$ cat config.mk
export PLATFORM = asap7
export DESIGN_NAME = fsb_master
export DESIGN_NICKNAME = d
export VERILOG_FILES = /design/src/rtl/fsb_master.sv
export SDC_FILE = /design/constraint.sdc
export NUM_CORES = 1
export LEC_CHECK = 0
export ABC_AREA = 1
export BUFFER_PORTS_ARGS = -buffer_cell BUFx4_ASAP7_75t_R
export CAP_MARGIN = 20
export CELL_PAD_IN_SITES_DETAIL_PLACEMENT = 1
export CELL_PAD_IN_SITES_GLOBAL_PLACEMENT = 1
export CORE_UTILIZATION = 25
export CORNER = TC
export CTS_BUF_LIST = BUFx2_ASAP7_75t_R BUFx4_ASAP7_75t_R BUFx8_ASAP7_75t_R
export DETAILED_ROUTE_END_ITERATION = 8
export PLACE_DENSITY = 0.64
export SLEW_MARGIN = 20
export SYNTH_ARGS = -nofsm -noshare
export SYNTH_HDL_FRONTEND = slang
export SYNTH_SLANG_ARGS = --single-unit
export TNS_END_PERCENT = 5
$ cat constraint.sdc
# times in ps, capacitances in fF
create_clock -name clk -period 360 [get_ports clk]
set_input_delay 0 -clock clk [delete_from_list [all_inputs] [get_ports clk]]
set_output_delay 0 -clock clk [all_outputs]
set_load 3 [all_outputs]
$ cat src/rtl/fsb_master.sv
`timescale 1ns/1ps
`default_nettype none
// ============================================================================
// Module      : fsb_master
// Description : Single-outstanding FSB bus master (IDLE/T1/T2/RESP), bridging
//               a valid/ready request port to an FSB target. Optional T2
//               timeout is enabled with macro FSB_MASTER_TIMEOUT_EN.
// Revision    : 1.0 - initial release
// ============================================================================
module fsb_master #(
    parameter int FSB_ADDR_WIDTH = 32,
    parameter int FSB_DATA_WIDTH = 32,
    parameter int TIMEOUT_CYCLES = 255
) (
    input  logic                      clk,
    input  logic                      rst,
    input  logic                      req_valid,
    output logic                      req_ready,
    input  logic [FSB_ADDR_WIDTH-3:0] req_addr,
    input  logic [FSB_DATA_WIDTH-1:0] req_wdata,
    input  logic [3:0]                req_nbe,
    input  logic                      req_w_nr,
    input  logic                      req_m_nio,
    input  logic                      req_d_nc,
    output logic                      rsp_valid,
    output logic [FSB_DATA_WIDTH-1:0] rsp_rdata,
    output logic                      rsp_error,
    output logic [FSB_ADDR_WIDTH-3:0] FSB_addr,
    output logic [FSB_DATA_WIDTH-1:0] FSB_data_o,
    input  logic [FSB_DATA_WIDTH-1:0] FSB_data_i,
    output logic [3:0]                FSB_NBE,
    output logic                      FSB_W_NR,
    output logic                      FSB_M_NIO,
    output logic                      FSB_D_NC,
    output logic                      FSB_NADS,
    input  logic                      FSB_NRDY
);

    localparam int C_LANE_W = FSB_DATA_WIDTH / 4;

    typedef enum logic [1:0] {
        S_IDLE = 2'd0,
        S_T1   = 2'd1,
        S_T2   = 2'd2,
        S_RESP = 2'd3
    } state_t;

    state_t r_state;
    state_t w_next;

    logic                      w_accept;
    logic                      w_null;
    logic                      w_done;
    logic                      w_timeout;
    logic                      w_limit;
    logic                      w_bus;

    logic [3:0]                r_nbe;
    logic                      r_w_nr;
    logic                      r_m_nio;
    logic                      r_d_nc;
    logic [FSB_ADDR_WIDTH-3:0] r_fsb_addr;
    logic [FSB_DATA_WIDTH-1:0] r_fsb_data;
    logic [FSB_DATA_WIDTH-1:0] r_rdata;
    logic [FSB_DATA_WIDTH-1:0] w_wmask;
    logic [FSB_DATA_WIDTH-1:0] w_rmask;

    // Byte-lane masks: a lane is kept only when its active-low enable is 0.
    for (genvar gi = 0; gi < 4; gi++) begin : g_lane
        assign w_wmask[gi*C_LANE_W +: C_LANE_W] = {C_LANE_W{~req_nbe[gi]}};
        assign w_rmask[gi*C_LANE_W +: C_LANE_W] = {C_LANE_W{~r_nbe[gi]}};
    end

    assign w_null = (req_nbe == 4'hF);

    always_comb begin
        w_next    = r_state;
        w_accept  = 1'b0;
        w_done    = 1'b0;
        w_timeout = 1'b0;
        case (r_state)
            S_IDLE: begin
                if (req_valid) begin
                    w_accept = 1'b1;
                    w_next   = w_null ? S_RESP : S_T1;
                end
            end
            S_T1: begin
                w_next = S_T2;
            end
            S_T2: begin
                // Target ready wins over a simultaneous timeout.
                if (!FSB_NRDY) begin
                    w_done = 1'b1;
                    w_next = S_RESP;
                end else if (w_limit) begin
                    w_timeout = 1'b1;
                    w_next    = S_RESP;
                end
            end
            S_RESP: begin
                w_next = S_IDLE;
            end
            default: begin
                w_next = S_IDLE;
            end
        endcase
    end

    always_ff @(posedge clk) begin
        if (rst) begin
            r_state    <= S_IDLE;
            r_nbe      <= 4'hF;
            r_w_nr     <= 1'b0;
            r_m_nio    <= 1'b0;
            r_d_nc     <= 1'b0;
            r_fsb_addr <= '0;
            r_fsb_data <= '0;
            r_rdata    <= '0;
        end else begin
            r_state <= w_next;
            if (w_accept) begin
                r_nbe   <= req_nbe;
                r_w_nr  <= req_w_nr;
                r_m_nio <= req_m_nio;
                r_d_nc  <= req_d_nc;
                if (w_null) begin
                    r_rdata <= '0;
                end else begin
                    // Bus-facing address/data only move when a real bus cycle starts.
                    r_fsb_addr <= req_addr;
                    if (req_w_nr) begin
                        r_fsb_data <= req_wdata & w_wmask;
                    end
                end
            end
            if (w_done) begin
                r_rdata <= r_w_nr ? '0 : (FSB_data_i & w_rmask);
            end
            if (w_timeout) begin
                r_rdata <= '0;
            end
        end
    end

`ifdef FSB_MASTER_TIMEOUT_EN
    localparam logic [8:0] C_LIMIT = 9'(TIMEOUT_CYCLES);

    logic [7:0] r_cnt;
    logic       r_err;

    // Counter holds the number of NRDY-high T2 cycles already elapsed.
    assign w_limit = (({1'b0, r_cnt} + 9'd1) >= C_LIMIT);

    always_ff @(posedge clk) begin
        if (rst) begin
            r_cnt <= 8'd0;
            r_err <= 1'b0;
        end else begin
            if (r_state == S_T1) begin
                r_cnt <= 8'd0;
            end else if ((r_state == S_T2) && FSB_NRDY) begin
                r_cnt <= r_cnt + 8'd1;
            end
            if (w_timeout) begin
                r_err <= 1'b1;
            end else if (w_done || (w_accept && w_null)) begin
                r_err <= 1'b0;
            end
        end
    end

    assign rsp_error = r_err;
`else
    logic [8:0] w_unused_timeout;

    assign w_unused_timeout = 9'(TIMEOUT_CYCLES);
    assign w_limit          = 1'b0;
    assign rsp_error        = 1'b0;
`endif

    assign w_bus      = (r_state == S_T1) || (r_state == S_T2);
    assign req_ready  = (r_state == S_IDLE);
    assign rsp_valid  = (r_state == S_RESP);
    assign rsp_rdata  = r_rdata;
    assign FSB_NADS   = (r_state != S_T1);
    assign FSB_NBE    = w_bus ? r_nbe : 4'hF;
    assign FSB_W_NR   = w_bus & r_w_nr;
    assign FSB_M_NIO  = w_bus & r_m_nio;
    assign FSB_D_NC   = w_bus & r_d_nc;
    assign FSB_addr   = r_fsb_addr;
    assign FSB_data_o = r_fsb_data;

endmodule
`default_nettype wire

==> results.yml, run 1 <==
critical_path:
  cp-end-kind: "output port"
  worstSetupStartpointType: "register"
  cp.arrival_ps: 331
  critPathSlowestCell: "DFFHQNx1"
  crit_required_ps: 360
  r2r_cells: 7
  crit_family: "buffers and inverters"
  crit_path_max_incr_delay_ps: 76
  cp_max_fo: 5
  cp.depth: 6
  crit_chain: "NAND2x1 -> INVx1 -> NOR2x1 -> INVx1 -> NOR2x1 -> BUFx4"
  path_buf_inv: 3
  crit_type: "register to output port"
global_route:
  grt_max_degree: 61
  grt_pass1_wl_um: 3440
  grt_pass1_vias: 6886
  grt-ovfl-total: 0
  grt.total_usage: 0.0696
floorplanning:
  ios: 210
  rows: 65
  core-area_um2: 313
  start_util: 0.255
  die_w_um: 19.9
  fp.dieH_um: 19.9
  dieArea_um2: 394
route:
  firstDrtPassIters: 4
  avgViaCountPerCell: 5.50
  vias: 7164
  drc_errors: 0
  routed_wl_um: 2400
  ant_nets: 0
  detail_route.wl_per_cell_um: 1.84
  drt-initial-drc-count: 106
final_layout:
  syn2layout_area_growth_pct: 61.9
  instances_no_fill: 1302
  multi_input_area_um2: 40.1
  num_antenna_cells: 0
  drive_gt1_frac: 0.524
  final_util: 0.412
  fillers: 2081
  final_nets: 1272
  seq_area_um2: 30.0
hold_path:
  hold_class: "input port to register"
  whs_path_depth: 4
clock_tree:
  clock_latency_ps: 68
  cts_resized: 0
  cts_tree: "built"
  clk_pin_slew_ps: 32
  cts_sinks: 103
  cts_inserted_buffers: 9
  cts_buffer_depth: 2
  h-tree-depth: 3
  root_buffer: "BUFx4"
flow_run:
  maxCapViolCount: 0
sta:
  slew_headroom: 0.506
  finalSetupTns_ps: 0
  fmax_mhz: 3020
  slew_viol_final: 0
  rsz0062_at_grt: "no"
  period_needed_ps: 331
  tightestPinTransition_ps: 158
  period_share: 0.921
  timing_hold_violations_final: 0
  setup_viol: 0
  hold-worst-slack_ps: 4.46
  fin_skew_ps: 4.16
  setup_ws_ps: 28.6
placement:
  placed_cells: 948
  routabilityCongestion: 0.534
  portBuffers: 208
  preCtsSetupSlack_ps: 78.4
  dp_hpwl_um: 1500
yosys:
  ys_ff_latch: 103
  synth_area_per_cell_um2: 0.124
  synth.yosys.seq_area_share: 0.377
  yosysWarnings: 1
  mappedNetlistArea_um2: 79.7
  syn_inst: 644
  synth_cell_types: 20
  synth_fp_nets: 749
power:
  p_per_area_mw_per_mm2: 6630
  p_int_uw: 572
  clockPowerShare: 0.223
  switchingPower_uw: 283
  swShare: 0.331
  peakVddDrop_v: 0.00179
  p_seq_frac: 0.441
  combPwrFrac: 0.336
  leakagePower_uw: 0.125
outcome:
  status: "complete, no violations"
-- per-stage QoR --
stage | cell area [um2] | power, uW
2_1_floorplan | 79.7 | 546
3_3_place_gp | 103 | 624
3_5_place_dp | 103 | 625
4_1_cts | 119 | 840
5_1_grt | 129 | 886
6_report | 129 | 855
-- metal layers --
| layer | vias up | share of wire | routed length [um] | global-route usage |
|---|---|---|---|---|
| M4 | 140 | 0.081 | 194 | 0.0280 |
| M5 | 2 | 0.066 | 158 | 0.0293 |
| M2 | 3682 | 0.36 | 874 | 0.145 |
| M7 | - | 0 | 0 | 0 |
| M1 | 3008 | - | - | - |
| M6 | 0 | 0 | 0 | 0 |
| M3 | 332 | 0.49 | 1170 | 0.138 |
-- power groups by stage --
stage                     registers [uW]  logic [uW]  clock network [uW]
after floorplan                      391         155                   0
after global placement               393         231                   0
after detailed placement             393         232                   0
after CTS                            378         265                 197
after global routing                 379         301                 206
final                                377         287                 191
-- state kept, by name, indices dropped and copies added (netlist names) --
register and flops:
r_nbe 4, r_w_nr 1, FSB_addr 30, r_state 2
r_d_nc 1, FSB_data_o 32, rsp_rdata 32, r_m_nio 1
-- cell type report --
class                      instances  share of cell area
inverter                         139              0.0475
sequential                       103               0.233
tie                                1            0.000339
tap                              130              0.0294
clock inverter                     6             0.00565
clock buffer                      10             0.00848
timing repair buffer             556               0.365
multi-input combinational        357               0.311
-- synthesized netlist by cell type, drive strengths merged --
cell type / n / area, um2
AOI21: 68 / 7.93
NOR2: 70 / 6.24
BUF: 44 / 3.41
OR3: 1 / 0.0875
OAI21: 62 / 7.23
NAND3: 64 / 10.3
DFFHQN: 103 / 30.0
TIELO: 1 / 0.0437
AO21: 8 / 0.700
AND2: 34 / 2.97
INV: 139 / 6.11
AND4: 1 / 0.102
NOR3: 2 / 0.321
OR4: 1 / 0.102
NAND2: 43 / 3.82
OA21: 3 / 0.306
-- cell families after synthesis --
logic type | synth area share
AO/OA/AOI/OAI | 0.203
flip-flops | 0.377
other | 0.000549
buffers and inverters | 0.119
AND/OR/NAND/NOR | 0.300
-- placed cells by master, fill, tap and decap left out, types with 3 or more instances in the layout --
cell      count
BUFx2       338
BUFx4       217
INVx1       137
DFFHQNx1    103
NOR2x1       68
AOI21x1      68
NAND3x1      64
OAI21x1      62
NAND2x1      42
AND2x2       34
AO21x1        8
BUFx6f        6
BUFx3         4
INVx2         3
OA21x2        3
-- what timing repair did --
| action | in CTS | in global routing |
|---|---|---|
| endpoints found under the hold margin | 102 | 63 |
| hold buffers | 195 | 143 |
| setup buffers | 0 | 0 |
-- worst reg2reg max path: stages (launching register included) --
cell	delay, ps
DFFHQNx1	76
NAND2x1	41
NOR2x2	34
NAND2x2	22
BUFx6f	40
OAI21x1	49
BUFx2	28
NOR2x1	10
-- worst paths after layout --
check                                    start              to  slack (ps)
worst min register to register  FSB_data_o[27]  FSB_data_o[27]          63
worst max register to register      r_state[1]     FSB_addr[1]          52
worst min-delay path                req_nbe[0]        r_nbe[0]           4
worst max-delay path                r_state[1]        FSB_W_NR          29
No activity file was read; power rests on OpenSTA's default activity.
==> run 2, diff against run 1 <==
--- a/config.mk
+++ b/config.mk
@@ -10,11 +10,11 @@
 export CAP_MARGIN = 20
 export CELL_PAD_IN_SITES_DETAIL_PLACEMENT = 1
 export CELL_PAD_IN_SITES_GLOBAL_PLACEMENT = 1
-export CORE_UTILIZATION = 25
+export CORE_UTILIZATION = 40
 export CORNER = TC
 export CTS_BUF_LIST = BUFx2_ASAP7_75t_R BUFx4_ASAP7_75t_R BUFx8_ASAP7_75t_R
 export DETAILED_ROUTE_END_ITERATION = 8
-export PLACE_DENSITY = 0.64
+export PLACE_DENSITY = 0.9
 export SLEW_MARGIN = 20
 export SYNTH_ARGS = -nofsm -noshare
 export SYNTH_HDL_FRONTEND = slang
==> run 2 against run 1 <==
Clock skew decreased by 0.32 ps. Sequential share of layout area increased by 0.69 points. Global-route usage increased by 3.8 points. Via count increased by 2.4%. Combinational power about the same. Cell area decreased by 2.9%. First-iteration DRC count decreased by 24%.
==> results.yml, run 2 (synthesized netlist as in run 1, its figures left out) <==
outcome:
  status: "complete, no violations"
critical_path:
  crit_path_max_incr_delay_ps: 76
  cp.arrival_ps: 337
  crit_chain: "NAND2x1 -> INVx1 -> NOR2x1 -> INVx1 -> NOR2x1 -> BUFx4"
  path_buf_inv: 3
  crit_family: "simple AND/OR/NAND/NOR gates"
  cp-end-kind: "output port"
  reg2reg_slack_ps: 51
  cp_max_fo: 5
  critPathSlowestCell: "DFFHQNx1"
  worstSetupStartpointType: "register"
  crit_required_ps: 360
  crit_type: "register to output port"
flow_run:
  maxCapViolCount: 0
power:
  peakVddDrop_v: 0.00269
  finalPower_uw: 864
  p_per_area_mw_per_mm2: 6900
  leakagePower_uw: 0.120
sta:
  fmax_mhz: 2970
  finalSetupTns_ps: 0
  setup_viol: 0
  slew_headroom: 0.399
  fin_skew_ps: 3.84
  slew_viol_final: 0
  period_needed_ps: 337
  hold-worst-slack_ps: 4.29
  period_share: 0.935
  tightestPinTransition_ps: 192
  timing_hold_violations_final: 0
  rsz0062_at_grt: "no"
final_layout:
  drive_gt1_frac: 0.508
  final_util: 0.648
  multi_input_area_um2: 40.1
  seq_area_um2: 30.0
  layout_commonest_cell: "BUFx2"
  syn2layout_area_growth_pct: 57.3
  final_cell_mix: "BUFx2 (302), BUFx4 (217), INVx1 (137)"
  final_nets: 1235
  fillers: 1574
  num_antenna_cells: 0
floorplanning:
  start_util: 0.412
  die_w_um: 16.1
  fp.dieH_um: 16.1
  rows: 51
  core-area_um2: 193
  ios: 210
  dieArea_um2: 260
route:
  firstDrtPassIters: 4
  vias: 7336
  detail_route.wl_per_cell_um: 2.13
  avgViaCountPerCell: 5.93
  drc_errors: 0
  wl_m2_um: 838
  wl_m3_um: 1450
  dr_wl_m4_um: 174
  drt-initial-drc-count: 81
  routed_wl_um: 2630
  ant_nets: 0
clock_tree:
  clk_pin_slew_ps: 31
  cts_buffer_depth: 2
  clock_latency_ps: 66
  h-tree-depth: 3
  root_buffer: "BUFx4"
  cts_sinks: 103
  cts_tree: "built"
  cts_inserted_buffers: 9
placement:
  portBuffers: 208
  routabilityCongestion: 0.542
  dp_hpwl_um: 1430
global_route:
  grt_pass1_vias: 6916
  grt_pass1_wl_um: 3540
  grt_max_degree: 72
  grt.total_usage: 0.108
  grt-ovfl-total: 0
hold_path:
  hold_class: "input port to register"
## run 2: changes by cell type in the layout (fill, tap and decap cells not counted), moves of 2 or more
cell / delta
INVx4: -2
BUFx2: -36
BUFx3: +3
BUFx6f: -2
BUFx8: +2
## run 2: area by class of cell
cell class | count | area share
Tap cell | 102 | 0.0237
Multi-Input combinational cell | 357 | 0.320
Clock inverter | 2 | 0.00128
Inverter | 139 | 0.0489
Tie cell | 1 | 0.000349
Timing Repair Buffer | 519 | 0.354
Sequential cell | 103 | 0.240
Clock buffer | 14 | 0.0127
## run 2: metrics by stage
step	setup WS [ps]	area [um2]	instances
3_5_place_dp	81.0	102	921
3_3_place_gp	84.0	102	921
6_report	23.5	125	1237
5_1_grt	9.50	125	1237
4_1_cts	22.8	117	1126
2_1_floorplan	98.6	79.7	644
## run 2: worst paths after layout
kind	startpoint	endpoint	cells after the start
setup / recovery	r_state[1]	FSB_M_NIO	6
hold reg to reg	FSB_data_o[18]	FSB_data_o[18]	3
setup reg to reg	r_state[1]	FSB_addr[29]	7
hold / removal	req_w_nr	FSB_data_o[18]	5
## run 2: what timing repair did
action	4_1_cts	5_1_grt
hold endpoints to repair	103	40
resized for setup	0	0
hold buffers	189	111
setup buffers	0	0
## run 2: where the power goes
group | internal [uW] | total (uW) | switching, uW
Combinational | 141 | 290 | 148
Clock | 81.1 | 196 | 115
Sequential | 366 | 379 | 12.5
Total | 589 | 864 | 276
## run 2: tightest hold or removal path, cell delays in order
cell and delay, ps:
BUFx4 21, NAND2x1 12, BUFx3 28, OAI21x1 16
AOI21x1 9
## run 2: routing by layer
layer / part of all wire / global-route usage / vias to the layer above
M7: 0 / 0 / -
M6: 0 / 0 / 0
M5: 0.065 / 0.0503 / 0
M4: 0.066 / 0.0340 / 153
M3: 0.55 / 0.240 / 341
M2: 0.32 / 0.200 / 3908
M1: - / - / 2934
